[config.mk]
export PLATFORM = asap7
export DESIGN_NAME = cellnet_source
export DESIGN_NICKNAME = d
export VERILOG_FILES = /design/src/rtl/cellnet_source_pkg.sv /design/src/rtl/cellnet_ack_timer.sv /design/src/rtl/cellnet_source.sv
export SDC_FILE = /design/constraint.sdc
export NUM_CORES = 1
export LEC_CHECK = 0
export ABC_AREA = 1
export CAP_MARGIN = 20
export CORE_ASPECT_RATIO = 0.75
export CORE_UTILIZATION = 60
export CORNER = WC
export DETAILED_ROUTE_END_ITERATION = 12
export DONT_BUFFER_PORTS = 1
export PLACE_DENSITY = 0.81
export REMOVE_ABC_BUFFERS = 1
export SLEW_MARGIN = 20
export SYNTH_ARGS = -nofsm -noshare
export SYNTH_HDL_FRONTEND = slang
export SYNTH_SLANG_ARGS = --single-unit
[constraint.sdc]
# times in ps, capacitances in fF
create_clock -name i_clk -period 560 [get_ports i_clk]
set_clock_uncertainty 15 [all_clocks]
set_input_delay 112 -clock i_clk [delete_from_list [all_inputs] [get_ports i_clk]]
set_output_delay 112 -clock i_clk [all_outputs]
set_load 0.5 [all_outputs]
[src/rtl/cellnet_source_pkg.sv]
// Shared definitions for the cellnet source: link widths and source FSM encodings.
package cellnet_source_pkg;

   localparam int unsigned ADDRESS_SIZE = 8;
   localparam int unsigned DATA_SIZE    = 8;

   typedef enum logic [2:0] {
      SRC_IDLE = 3'd0,
      SRC_REQ  = 3'd1,
      SRC_REL  = 3'd2,
      SRC_GAP  = 3'd3,
      SRC_DONE = 3'd4,
      SRC_ERR  = 3'd5
   } src_state_t;

endpackage

[src/rtl/cellnet_ack_timer.sv]
// Ack watchdog for cellnet link masters: down-counter reloaded on clear,
// expired asserts on the TIMEOUT-th consecutive run cycle. TIMEOUT=0 disables it.
module cellnet_ack_timer #(
   parameter int unsigned TIMEOUT = 255
) (
   input  logic i_clk,
   input  logic i_rst,
   input  logic i_clear,
   input  logic i_run,
   output logic o_expired
);

   localparam int unsigned TW = (TIMEOUT > 1) ? $clog2(TIMEOUT) : 1;
   localparam logic [TW-1:0] LOAD = (TIMEOUT > 1) ? TW'(TIMEOUT - 1) : '0;

   logic [TW-1:0] cnt;

   always_ff @(posedge i_clk) begin
      if (i_rst)
         cnt <= '0;
      else if (i_clear)
         cnt <= LOAD;
      else if (i_run && cnt != '0)
         cnt <= cnt - 1'b1;
   end

   assign o_expired = (TIMEOUT != 0) && i_run && (cnt == '0);

endmodule

[src/rtl/cellnet_source.sv]
// Incrementing-data source for the cellnet 4-phase req/ack link, with transfer
// count, inter-transfer gap and ack watchdog.
//
// state    | meaning
// SRC_IDLE | waiting for i_en
// SRC_REQ  | o_req high, waiting for ack rise
// SRC_REL  | o_req low, waiting for ack fall
// SRC_GAP  | idle gap between transfers
// SRC_DONE | COUNT transfers done, sticky until reset
// SRC_ERR  | ack watchdog expired, sticky until reset
module cellnet_source
   import cellnet_source_pkg::*;
#(
   parameter int unsigned DST_ADDR = 1,
   parameter int unsigned ASZ      = ADDRESS_SIZE,
   parameter int unsigned DSZ      = DATA_SIZE,
   parameter int unsigned COUNT    = 0,
   parameter int unsigned GAP      = 0,
   parameter int unsigned TIMEOUT  = 255
) (
   input  logic           i_clk,
   input  logic           i_rst,
   input  logic           i_en,
   input  logic           i_ack,
   output logic [ASZ-1:0] o_addr,
   output logic [DSZ-1:0] o_dat,
   output logic           o_req,
   output logic           o_busy,
   output logic           o_done,
   output logic           o_err,
   output logic [31:0]    o_cnt
);

   localparam int unsigned GW = (GAP > 1) ? $clog2(GAP) : 1;
   localparam logic [GW-1:0] GLOAD = (GAP > 1) ? GW'(GAP - 1) : '0;

   src_state_t     state_q, state_d;
   logic [DSZ-1:0] dat_q;
   logic [31:0]    cnt_q;
   logic [GW-1:0]  gap_q;
   logic           dat_inc, cnt_inc, gap_load;
   logic           wd_clear, wd_run, wd_expired;

   always_comb begin
      state_d  = state_q;
      dat_inc  = 1'b0;
      cnt_inc  = 1'b0;
      gap_load = 1'b0;
      case (state_q)
         SRC_IDLE: begin
            if (i_en) begin
               state_d = SRC_REQ;
               dat_inc = 1'b1;
            end
         end
         SRC_REQ: begin
            // ack is checked before the watchdog so a same-edge ack wins
            if (i_ack)
               state_d = SRC_REL;
            else if (wd_expired)
               state_d = SRC_ERR;
         end
         SRC_REL: begin
            if (!i_ack) begin
               cnt_inc = 1'b1;
               if (COUNT != 0 && (cnt_q + 32'd1) == COUNT)
                  state_d = SRC_DONE;
               else if (GAP != 0) begin
                  state_d  = SRC_GAP;
                  gap_load = 1'b1;
               end else if (i_en) begin
                  state_d = SRC_REQ;
                  dat_inc = 1'b1;
               end else
                  state_d = SRC_IDLE;
            end else if (wd_expired)
               state_d = SRC_ERR;
         end
         SRC_GAP: begin
            if (gap_q == '0) begin
               if (i_en) begin
                  state_d = SRC_REQ;
                  dat_inc = 1'b1;
               end else
                  state_d = SRC_IDLE;
            end
         end
         SRC_DONE: state_d = SRC_DONE;
         SRC_ERR:  state_d = SRC_ERR;
         default:  state_d = SRC_IDLE;
      endcase
   end

   always_ff @(posedge i_clk) begin
      if (i_rst) begin
         state_q <= SRC_IDLE;
         dat_q   <= '0;
         cnt_q   <= '0;
         gap_q   <= '0;
      end else begin
         state_q <= state_d;
         if (dat_inc)
            dat_q <= dat_q + 1'b1;
         if (cnt_inc)
            cnt_q <= cnt_q + 32'd1;
         if (gap_load)
            gap_q <= GLOAD;
         else if (state_q == SRC_GAP && gap_q != '0)
            gap_q <= gap_q - 1'b1;
      end
   end

   assign wd_run   = (state_q == SRC_REQ) || (state_q == SRC_REL);
   assign wd_clear = (state_d != state_q) && ((state_d == SRC_REQ) || (state_d == SRC_REL));

   cellnet_ack_timer #(
      .TIMEOUT (TIMEOUT)
   ) u_ack_timer (
      .i_clk     (i_clk),
      .i_rst     (i_rst),
      .i_clear   (wd_clear),
      .i_run     (wd_run),
      .o_expired (wd_expired)
   );

   assign o_addr = ASZ'(DST_ADDR);
   assign o_dat  = dat_q;
   assign o_cnt  = cnt_q;
   assign o_req  = (state_q == SRC_REQ);
   assign o_busy = (state_q == SRC_REQ) || (state_q == SRC_REL) || (state_q == SRC_GAP);
   assign o_done = (state_q == SRC_DONE);
   assign o_err  = (state_q == SRC_ERR);

endmodule

Word-level counts from Yosys, hierarchy flattened
Index checks and enable logic that the tools add are counted.
{"block": "classes", "n_eq_ne": 8, "reduce_logical": 12, "n_addsub": 4, "muxes": 15}
{"op": "$add A32 B1 Y32 const B", "count": 1}
{"op": "$pmux W3 S6", "count": 1}
{"op": "$mux W8", "count": 2}
{"op": "$mux W3", "count": 5}
{"op": "$eq A3 B2 Y1 const B", "count": 3}
{"op": "$add A8 B1 Y8 const B", "count": 1}
{"op": "$logic_not A8 Y1", "count": 1}
{"op": "$reduce_bool A8 Y1", "count": 1}
{"op": "$sub A8 B1 Y8 const B", "count": 1}
{"op": "$eq A3 B1 Y1 const B", "count": 2}
{"op": "$eq A3 B3 Y1 const B", "count": 2}
{"op": "$mux W1", "count": 6}
{"op": "$logic_and A1 B1 Y1", "count": 4}
{"op": "$logic_not A3 Y1", "count": 1}
{"op": "$logic_or A1 B1 Y1", "count": 3}
{"op": "$ne A3 B3 Y1", "count": 1}
{"op": "$pmux W1 S3", "count": 1}
{"op": "$reduce_bool A2 Y1", "count": 1}
{"op": "$reduce_or A2 Y1", "count": 1}
{"op": "$sub A1 B1 Y1 const B", "count": 1}
{"block": "totals", "inputBits": 4, "output_inout_bits": 52, "register_bits": 52}

Logic depth before layout (Yosys ltp)
Gate-level depths: netlist of the first run.
{"block": "depth", "ltp_word": 10, "mapped_depth": 11, "mapped_depth_nobuf": 11}

Modules after synthesis
From an unflattened synthesis of the first run, not the netlist that was laid out.
{"block": "unflattened", "cells_unflattened": 405, "hier_area_um2": 48.478}
{"mod": "cellnet_source", "seq_area_each_um2": 12.830, "n_inst": 1, "area_per_inst_um2": 40.839, "cells_per_inst": 345}
{"mod": "cellnet_ack_timer", "seq_area_each_um2": 2.333, "n_inst": 1, "area_per_inst_um2": 7.640, "cells_per_inst": 60}

Least setup slack after synthesis of the first run
Ideal clock, no wire load.
{"block": "synth_timing", "path_type": "register -> register", "from": "reg state_q[1]", "to": "reg u_ack_timer.cnt[6]", "n_path_buf": 0, "setup_time_ps": 29.9, "period_less_slack_ps": 442.9, "required_ps": 515.1, "arrival_ps": 398.0, "path_stages_with_launch": 11, "setup_slack_ps": 117.1, "cell_sequence": "DFFHQNx1 INVx5 NAND2x2 NOR2x2 NOR2x2 INVx2 NAND2x1 INVx2 NAND2x2 XNOR2x2 AOI21x1"}
{"block": "synth_via", "elab_chain_cells": 10, "elab_cells_between_ends": 22, "cone_classes": "eq/ne (8); mux (7); reduce/logical (7)"}
{"element": "start, declared", "line": "cellnet_source.sv:37", "text": "src_state_t state_q, state_d;"}
{"element": "start signal, assigned", "line": "cellnet_source.sv:101", "text": "state_q <= state_d;"}
{"element": "$eq A3 B1 Y1 or $eq A3 B2 Y1 (tied branches)", "line": "cellnet_source.sv:49, cellnet_source.sv:113"}
{"element": "$logic_or A1 B1 Y1", "line": "cellnet_source.sv:113", "text": "assign wd_run = (state_q == SRC_REQ) || (state_q == SRC_REL);"}
{"element": "$logic_and A1 B1 Y1", "line": "cellnet_ack_timer.sv:27", "text": "assign o_expired = (TIMEOUT != 0) && i_run && (cnt == '0);"}
{"element": "$mux W3", "line": "cellnet_source.sv:60, cellnet_source.sv:76"}
{"element": "$mux W3, on equally long branches", "line": "cellnet_source.sv:64, cellnet_source.sv:58"}
{"element": "$pmux W3 S6", "line": "cellnet_source.sv:49", "text": "case (state_q)"}
{"element": "$eq A3 B1 Y1 or $eq A3 B2 Y1 (tied branches)", "line": "cellnet_source.sv:114", "text": "assign wd_clear = (state_d != state_q) && ((state_d == SRC_REQ) || (state_d == SRC_REL));"}
{"element": "$logic_or A1 B1 Y1", "line": "cellnet_source.sv:114"}
{"element": "$logic_and A1 B1 Y1", "line": "cellnet_source.sv:114"}
{"element": "$mux W8 or $reduce_bool A2 Y1 (tied branches)"}
{"element": "end signal, assigned", "line": "cellnet_ack_timer.sv:24", "text": "cnt <= cnt - 1'b1;"}
{"element": "end, declared", "line": "cellnet_ack_timer.sv:16", "text": "logic [TW-1:0] cnt;"}
Parallel ways exist; a longest one is shown, timed or not.
A chain may end at the register's enable or synchronous reset.

Worst setup path after layout of the first run
{"block": "layout_timing", "from": "reg state_q[2]", "to": "out o_busy"}
{"block": "layout_via", "elab_chain_cells": 3, "elab_cells_between_ends": 5, "cone_classes": "eq/ne (3); reduce/logical (2)"}
{"element": "$eq A3 B1 Y1"}
{"element": "named net o_req", "line": "cellnet_source.sv:27", "text": "output logic o_req,"}
{"element": "$logic_or A1 B1 Y1 (2 in series)", "line": "cellnet_source.sv:130", "text": "assign o_busy = (state_q == SRC_REQ) || (state_q == SRC_REL) || (state_q == SRC_GAP);"}
{"element": "end, declared", "line": "cellnet_source.sv:28", "text": "output logic o_busy,"}
The timed path passes the listed nets, and every way through them passes these cells.

==> results of run 1 <==
-- Yosys cell counts (3+ instances only) --
master,number,area share (%)
AOI211x1,5,1.8
NOR3x1,11,3.7
AOI21x1,31,7.5
NAND3x1,12,4.0
AND3x1,26,4.7
NOR2x1,46,8.3
AO21x1,17,3.1
AND2x2,11,2.0
DFFHQNx1,52,31
AOI221x1,3,1.3
XOR2x2,4,1.3
OA21x2,8,1.7
BUFx3,3,0.54
INVx1,59,5.3
NAND2x2,7,2.1
INVx2,13,1.6
NOR2x2,6,1.8
AND4x1,3,0.63
NAND2x1,46,8.3
BUFx2,14,2.1
OAI21x1,13,3.1
OR3x1,5,0.91
-- state kept, by name, summed over array words and instances, names as in the netlist --
name,flops
o_dat,8
o_cnt,32
gap_q,1
u_ack_timer.cnt,8
state_q,3
-- timing repair --
item,4_1_cts,5_1_grt
hold endpoints to repair,21,3
setup endpoints to repair,0,0
hold buffers,3,2
resized for setup,0,0
-- per-layer routing --
layer  global-route usage, %  up-vias
M7                         0        -
M6                         0        0
M5                      1.60        0
M4                      3.71       36
M3                      16.5      161
M2                      20.6     1713
M1                         -     1271
-- worst max path at each step --
stage | from | end | slack (ps) | cells after the start
after CTS | state_q[2]$_SDFF_PP0_ | o_busy | 54 | 4
after floorplan | state_q[0]$_SDFF_PP0_ | o_cnt[18]$_SDFFE_PP0P_ | 115 | 7
after global routing | state_q[2]$_SDFF_PP0_ | o_busy | 38 | 4
after detailed placement | state_q[0]$_SDFF_PP0_ | o_cnt[2]$_SDFFE_PP0P_ | 89 | 6
after global placement | state_q[0]$_SDFF_PP0_ | o_cnt[3]$_SDFFE_PP0P_ | 98 | 6
final | state_q[2]$_SDFF_PP0_ | o_busy | 61 | 4
-- critical path, cell delays in order (launching register included) --
cell	delay (ps)
DFFHQNx1	142
NAND2x2	47
NOR2x2	35
INVx1	38
NAND2x1	20
-- logic make-up after synthesis --
kind of cell / count (synthesis)
other: 2
and+or+nand+nor: 177
xor gates and xnor gates: 5
DFF: 52
buffers and inverters: 92
AOI/OAI and AO/OA: 78
-- placed cells by master (no fill, tap or decap), types with 10 or more instances in the layout --
cell / n
OAI21x1: 13
INVx2: 13
NAND2x1: 46
INVx1: 59
NOR2x1: 46
NOR3x1: 11
AOI21x1: 31
BUFx2: 10
AND2x2: 11
NAND3x1: 12
AND3x1: 26
AO21x1: 17
DFFHQNx1: 52
-- final cells by class --
class / instances / area share [%]
multi-input combinational: 260 / 56.2
sequential: 52 / 30.3
inverter: 74 / 7.03
tap: 56 / 3.27
clock buffer: 6 / 1.14
timing repair buffer: 6 / 0.904
tie: 8 / 0.700
clock inverter: 2 / 0.437
-- report_power, final --
group          switching [mW]  total, mW  internal, mW
clock                  0.0298     0.0453        0.0155
combinational          0.0157     0.0259       0.00982
sequential            0.00288     0.0931        0.0901
-- per-stage QoR --
stage               power (mW)  cells  hold slack (ps)
detailed placement       0.121    451             63.7
global route             0.169    464             1.52
floorplan                0.119    394             60.7
finish                   0.164    464             6.50
CTS                      0.165    462            0.405
global placement         0.121    451             62.7
==> results.sh, run 1 <==
export IMPL_setup_viol=0
export IMPL_worst_slack_ps=61.3
export IMPL_drive_gt1_share_pct=17.2
export IMPL_cts_htree_levels=2
export IMPL_hold_violations=0
export IMPL_hold_class="primary input to register"
export IMPL_routed_via_density=6.86
export IMPL_post_drt_wl_per_cell_um=1.81
export IMPL_worstHoldStart="i_rst"
export IMPL_pre_cts_slack_ps=89.2
export IMPL_seq_area_frac_synth_pct=31.4
export IMPL_synthFlopType="DFFHQNx1"
export IMPL_drv_cap=0
export IMPL_dr_pass1_iters=4
export IMPL_portBuffers=0
export IMPL_num_io_pins=56
export IMPL_whs_path_depth=2
export IMPL_grt_pass1_vias=2966
export IMPL_synth_comb_area_leader="simple AND/OR/NAND/NOR gates"
export IMPL_syn2layout_area_growth_pct=3.53
export IMPL_synth_simple_gate_area_share_pct=37.8
export IMPL_cts_sinks=52
export IMPL_fin_area_sq_um=50.0
export IMPL_post_cts_repair_setup_buffers=0
export IMPL_status="finished, final reports clean"
export IMPL_p_leak_nw=540
export IMPL_fin_setup_tns_ps=0
export IMPL_critPathLaunchType="register"
export IMPL_die_h_um=9.77
export IMPL_wl_m3_um=383
export IMPL_worst_slew_pin_transition_ps=197
export IMPL_top_layer_used="M5"
export IMPL_grt_pass1_wl_um=1380
export IMPL_multiInputGateArea_sq_um=28.1
export IMPL_dieArea_sq_um=121
export IMPL_synth_seq_cells=52
export IMPL_ir_worst_vdd_mv=1.72
export IMPL_critPathRequiredTime_ps=433
export IMPL_via_count=3181
export IMPL_cp_data_arrival_time_ps=372
export IMPL_period_minus_slack_ps=499
export IMPL_wl_um=840
export IMPL_antenna_cells=0
export IMPL_nets=411
export IMPL_grt_usage_pct=8.67
export IMPL_clock_path_buffers=2
export IMPL_r2r_start="state_q[0]$_SDFF_PP0_"
export IMPL_clock_fmax_ghz=2.01
export IMPL_cts_buffers_inserted=5
export IMPL_regArea_sq_um=15.2
export IMPL_synthesis_area_sq_um=48.3
export IMPL_drt_iter0_drc=65
export IMPL_m4_wirelength_um=94
export IMPL_hold_end="o_cnt[13]$_SDFFE_PP0P_"
export IMPL_filler_cell_count=399
export IMPL_p_per_area_nw_per_um2=3290
export IMPL_drv_slew=0
export IMPL_regToRegEndpoint="o_cnt[10]$_SDFFE_PP0P_"
export IMPL_path_max_fanout=5
export IMPL_synth_compound_area_share_pct=18.7
export IMPL_max_slew_margin_pct=38.3
export IMPL_final_antenna_net_count=0
export IMPL_cts_root_buf="BUFx2"
export IMPL_synth_xor_area_share_pct=1.66
export IMPL_synthAdderAreaFrac_pct=0
export IMPL_syn_area_per_cell_sq_um=0.119
export IMPL_grt_ovfl_total=0
export IMPL_yosys_warnings=1
export IMPL_min_period_over_period_pct=89.1
export IMPL_path_class="register to output port"
export IMPL_rows=28
export IMPL_grt_max_degree=22
export IMPL_syn_inst=406
export IMPL_route_detailed_drc=0
export IMPL_utilization_pct=64.1
export IMPL_wl_m2_um=337
export IMPL_insertion_delay_ps=90
export IMPL_initial_core_util_pct=61.9
export IMPL_async_flop_share_pct=0
export IMPL_cts_clk_slew_worst_paths_ps=80
export IMPL_cts_tree="built"
export IMPL_dp_hpwl_um=637
export IMPL_core_sq_um=78.0
export IMPL_r2r_worst_path_cells=6
export IMPL_rsz0062_at_grt="false"
export IMPL_placed_cell_area_sq_um=48.9
export IMPL_ff2ff_setup_slack_ps=71
export IMPL_endpoint_kind="output port"
export IMPL_die_w_um=12.4
export IMPL_gp_congestion=0.557
export IMPL_ys_types=33
Power figures use the tool's default switching activity.
==> run 2, diff against run 1 <==
==> constraint.sdc (replaced) <==
# times in ps, capacitances in fF
create_clock -name i_clk -period 560 [get_ports i_clk]
set_clock_uncertainty 15 [all_clocks]
set_input_delay 28 -clock i_clk [delete_from_list [all_inputs] [get_ports i_clk]]
set_output_delay 28 -clock i_clk [all_outputs]
set_load 0.5 [all_outputs]
==> run 2 against run 1 <==
First-iteration DRC count rose by 11%. Cell count rose by 1.7%. Die area did not move. Fmax fell by 0.74%. Global-route usage rose by 0.12 points. Critical path depth rose by 6. Critical path type is now register to register. Largest power group unchanged.
==> results.sh, run 2 (same netlist as run 1, synthesis figures left out) <==
export IMPL_status="finished, final reports clean"
export IMPL_via_count=3174
export IMPL_routed_via_density=6.72
export IMPL_syn2layout_area_growth_pct=5.28
export IMPL_post_cts_repair_setup_buffers=0
export IMPL_route_detailed_drc=0
export IMPL_drt_iter0_drc=72
export IMPL_final_antenna_net_count=0
export IMPL_critPathLaunchType="register"
export IMPL_die_w_um=12.4
export IMPL_cts_sinks=52
export IMPL_setup_viol=0
export IMPL_final_common_cell="INVx1"
export IMPL_min_period_over_period_pct=89.7
export IMPL_grt_pass1_vias=3017
export IMPL_critPathRequiredTime_ps=623
export IMPL_max_slew_margin_pct=41.0
export IMPL_grt_usage_pct=8.79
export IMPL_grt_pass1_wl_um=1390
export IMPL_endpoint_kind="register"
export IMPL_dr_pass1_iters=3
export IMPL_die_h_um=9.77
export IMPL_grt_max_degree=21
export IMPL_core_sq_um=78.0
export IMPL_fin_setup_tns_ps=0
export IMPL_path_max_fanout=6
export IMPL_insertion_delay_ps=90
export IMPL_worst_slack_ps=57.5
export IMPL_hold_violations=0
export IMPL_path_class="register to register"
export IMPL_wl_um=835
export IMPL_cts_root_buf="BUFx2"
export IMPL_cts_clk_slew_worst_paths_ps=80
export IMPL_pre_cts_slack_ps=85.8
export IMPL_final_cell_mix="INVx1, DFFHQNx1, NAND2x1, NOR2x1, AOI21x1"
export IMPL_fin_cells=472
export IMPL_filler_cell_count=404
export IMPL_grt_ovfl_total=0
export IMPL_dieArea_sq_um=121
export IMPL_hold_class="primary input to register"
export IMPL_clock_path_buffers=2
export IMPL_antenna_cells=0
export IMPL_initial_core_util_pct=61.9
export IMPL_dp_cells=451
export IMPL_p_leak_nw=557
export IMPL_dp_hpwl_um=639
export IMPL_clock_fmax_ghz=1.99
export IMPL_rows=28
export IMPL_largest_reg_flops=32
export IMPL_hold_ws_ps=16.9
export IMPL_num_io_pins=56
export IMPL_worst_slew_pin_transition_ps=189
export IMPL_ir_worst_vdd_mv=1.91
export IMPL_finalPower_mw=0.174
export IMPL_cp_data_arrival_time_ps=566
export IMPL_p_per_area_nw_per_um2=3410
export IMPL_period_minus_slack_ps=502
export IMPL_nets=419
export IMPL_cts_tree="built"
export IMPL_gp_congestion=0.558
export IMPL_post_drt_wl_per_cell_um=1.77
export IMPL_portBuffers=0
export IMPL_cts_buffers_inserted=5
export IMPL_rsz0062_at_grt="false"
export IMPL_drv_slew=0
export IMPL_drv_cap=0
export IMPL_cts_htree_levels=2
export IMPL_drive_gt1_share_pct=18.8
[run 2: cell type report]
| cell class | count | area, sq um | share of cell area [%] |
|---|---|---|---|
| Clock buffer | 6 | 0.802 | 1.58 |
| Clock inverter | 2 | 0.190 | 0.373 |
| Inverter | 74 | 3.51 | 6.91 |
| Multi-Input combinational cell | 260 | 28.1 | 55.3 |
| Sequential cell | 52 | 15.2 | 29.8 |
| Tap cell | 56 | 1.63 | 3.21 |
| Tie cell | 8 | 0.350 | 0.688 |
| Timing Repair Buffer | 14 | 1.09 | 2.15 |
[run 2: report_power, final]
group	leakage, nW	switching (mW)	internal (mW)
logic	406	0.0162	0.0103
clock network	17.8	0.0303	0.0232
registers	134	0.00291	0.0901
[run 2: routing by layer]
metal  track usage [%]  vias to the layer above  wire length [um]
M4                3.71                       34                95
M2                21.0                     1676               331
M7                   0                        -                 0
M6                   0                        0                 0
M5                1.70                        0                25
M1                   -                     1287                 -
M3                16.6                      177               383
[run 2: critical path, cell delays in order, from the launching register on]
cell,delay (ps)
DFFHQNx1,154
INVx3,48
AOI211x1,28
INVx1,20
NAND2x1,33
NAND2x2,24
BUFx2,47
INVx2,36
NAND2x1,25
NAND2x1,19
AND3x1,39
[run 2: repair_timing]
item,CTS,global route
hold buffers,13,0
setup endpoints to repair,0,0
endpoints found under the hold margin,45,0
[run 2: metrics by stage]
step                      cell area, sq um  utilization [%]
after floorplan                       47.1                -
after global placement                48.8             62.6
after detailed placement              48.8             62.6
after CTS                             50.9             65.2
after global routing                  50.9             65.2
final                                 50.9             65.2
[run 2: worst paths after layout]
| check | start | cells past startpoint | end | slack, ps |
|---|---|---|---|---|
| hold reg to reg | o_cnt[27]$_SDFFE_PP0P_ | 1 | o_cnt[27]$_SDFFE_PP0P_ | 61 |
| hold / removal | i_ack | 6 | state_q[0]$_SDFF_PP0_ | 17 |
| setup / recovery | state_q[0]$_SDFF_PP0_ | 10 | o_dat[1]$_SDFFE_PP0P_ | 58 |
| setup reg to reg | state_q[0]$_SDFF_PP0_ | 10 | o_dat[1]$_SDFFE_PP0P_ | 58 |
==> run 3, diff against run 2 <==
BUFFER_PORTS_ARGS = -buffer_cell BUFx2_ASAP7_75t_R   (was default)
CELL_PAD_IN_SITES_DETAIL_PLACEMENT = 0   (was default)
CELL_PAD_IN_SITES_GLOBAL_PLACEMENT = 1   (was default)
CORE_UTILIZATION = 45   (was 60)
DONT_BUFFER_PORTS = default   (was 1)
PLACE_DENSITY = 0.85   (was 0.81)
==> run 3 against run 2 <==
Combinational power hardly changed. Setup slack better by 17 ps. Global-route usage is 1.9 points lower. Largest power group unchanged. Fmax is 3.6% higher. Final area is 5.8% higher. Cell count is 10% higher.
==> results.sh, run 3 (same netlist as run 1, synthesis figures left out) <==
export IMPL_status="finished, final reports clean"
export IMPL_via_count=3292
export IMPL_cts_tree="built"
export IMPL_ir_worst_vdd_mv=1.10
export IMPL_worstHoldStart="i_ack"
export IMPL_endpoint_kind="register"
export IMPL_largest_reg_flops=32
export IMPL_top_layer_used="M5"
export IMPL_r2r_worst_path_cells=6
export IMPL_ff2ff_setup_slack_ps=75
export IMPL_max_slew_margin_pct=48.7
export IMPL_setup_viol=0
export IMPL_rsz0062_at_grt="false"
export IMPL_path_max_fanout=14
export IMPL_rows=32
export IMPL_grt_ovfl_total=0
export IMPL_critPathLaunchType="register"
export IMPL_drv_slew=0
export IMPL_crit_path_top_delay_cell="DFFHQNx1"
export IMPL_fin_setup_tns_ps=0
export IMPL_fin_cells=521
export IMPL_grt_pass1_vias=3123
export IMPL_wl_m2_um=365
export IMPL_cts_clk_slew_worst_paths_ps=47
export IMPL_drv_cap=0
export IMPL_path_class="register to register"
export IMPL_post_drt_wl_per_cell_um=1.61
export IMPL_clock_fmax_ghz=2.06
export IMPL_whs_path_depth=3
export IMPL_grt_pass1_wl_um=1400
export IMPL_final_cell_mix="INVx1, BUFx2, DFFHQNx1"
export IMPL_dp_hpwl_um=665
export IMPL_core_sq_um=103
export IMPL_dieArea_sq_um=153
export IMPL_m4_wirelength_um=80
export IMPL_critPathRequiredTime_ps=608
export IMPL_portBuffers=47
export IMPL_cp_data_arrival_time_ps=533
export IMPL_routed_via_density=6.32
export IMPL_drt_iter0_drc=29
export IMPL_hold_class="primary input to register"
export IMPL_hold_end="o_cnt[7]$_SDFFE_PP0P_"
export IMPL_cts_root_buf="BUFx4"
export IMPL_regArea_sq_um=15.2
export IMPL_period_minus_slack_ps=485
export IMPL_p_per_area_nw_per_um2=3070
export IMPL_insertion_delay_ps=87
export IMPL_worst_slew_pin_transition_ps=164
export IMPL_clock_path_buffers=2
export IMPL_final_antenna_net_count=0
export IMPL_worstPathCellList="NAND3x2 -> NOR2x2 -> NAND2x1 -> NOR2x1 -> AND3x1 -> AOI211x1"
export IMPL_die_h_um=11.0
export IMPL_grt_max_degree=17
export IMPL_hold_violations=0
export IMPL_syn2layout_area_growth_pct=11.4
export IMPL_grt_usage_pct=6.92
export IMPL_dp_cells=507
export IMPL_drive_gt1_share_pct=26.0
export IMPL_cts_buffers_inserted=5
export IMPL_antenna_cells=0
export IMPL_multiInputGateArea_sq_um=28.1
export IMPL_dr_pass1_iters=3
export IMPL_min_period_over_period_pct=86.6
export IMPL_num_io_pins=56
export IMPL_cts_htree_levels=2
export IMPL_cts_sinks=52
export IMPL_route_detailed_drc=0
export IMPL_r2r_start="state_q[0]$_SDFF_PP0_"
export IMPL_wl_m3_um=363
export IMPL_p_leak_nw=642
export IMPL_die_w_um=14.0
export IMPL_post_cts_resized=0
export IMPL_crit_path_start="state_q[0]$_SDFF_PP0_"
export IMPL_slowest_delay_ps=141
export IMPL_regToRegEndpoint="o_cnt[10]$_SDFFE_PP0P_"
export IMPL_wl_um=838
export IMPL_final_common_cell="INVx1"
export IMPL_initial_core_util_pct=46.8
export IMPL_gp_congestion=0.545
export IMPL_filler_cell_count=575
export IMPL_nets=460
==> run 3: repair_timing <==
action	4_1_cts	5_1_grt
setup buffers	0	0
hold endpoints to repair	13	0
hold buffers	6	0
==> run 3: area by class of cell <==
type | count | share of cell area, %
multi-input combinational | 260 | 52.2
tap | 64 | 3.47
timing repair buffer | 55 | 7.53
clock buffer | 6 | 1.08
sequential | 52 | 28.2
tie | 8 | 0.650
inverter | 74 | 6.53
clock inverter | 2 | 0.352
==> run 3: critical path: cells and delay by family, from the launching register on <==
family / cells / cell delay (ps)
simple gates: 5 / 280
compound gates: 1 / 22
flops: 1 / 141
==> run 3: worst max path at each step <==
stage,cells after the start,endpoint
after CTS,6,o_cnt[10]$_SDFFE_PP0P_
after floorplan,7,o_cnt[18]$_SDFFE_PP0P_
final,6,o_cnt[10]$_SDFFE_PP0P_
after detailed placement,6,o_cnt[10]$_SDFFE_PP0P_
after global routing,6,o_cnt[10]$_SDFFE_PP0P_
after global placement,7,o_cnt[18]$_SDFFE_PP0P_
==> run 3: stage by stage <==
stage / worst slack [ps] / area [sq um] / power, mW / utilization, % / hold slack, ps
6_report: 75.0 / 53.8 / 0.165 / 52.2 / 17.7
3_5_place_dp: 86.0 / 52.6 / 0.124 / 51.0 / 63.4
4_1_cts: 77.1 / 53.8 / 0.166 / 52.2 / 18.8
2_1_floorplan: 115 / 47.1 / 0.119 / - / 4.32
5_1_grt: 55.8 / 53.8 / 0.170 / 52.2 / 19.3
3_3_place_gp: 94.9 / 52.6 / 0.123 / 51.0 / 62.8
==> run 3: power breakdown <==
| group | internal (mW) | leakage [nW] | switching, mW |
|---|---|---|---|
| clock | 0.0158 | 12.4 | 0.0291 |
| combinational | 0.0106 | 496 | 0.0162 |
| sequential | 0.0898 | 134 | 0.00291 |
| total | 0.116 | 642 | 0.0482 |
==> run 3: routing by layer <==
metal | up-vias | global-route usage, %
M7 | - | 0
M6 | 0 | 0
M5 | 0 | 2.28
M4 | 37 | 2.51
M3 | 152 | 12.4
M2 | 1734 | 16.7
M1 | 1369 | -
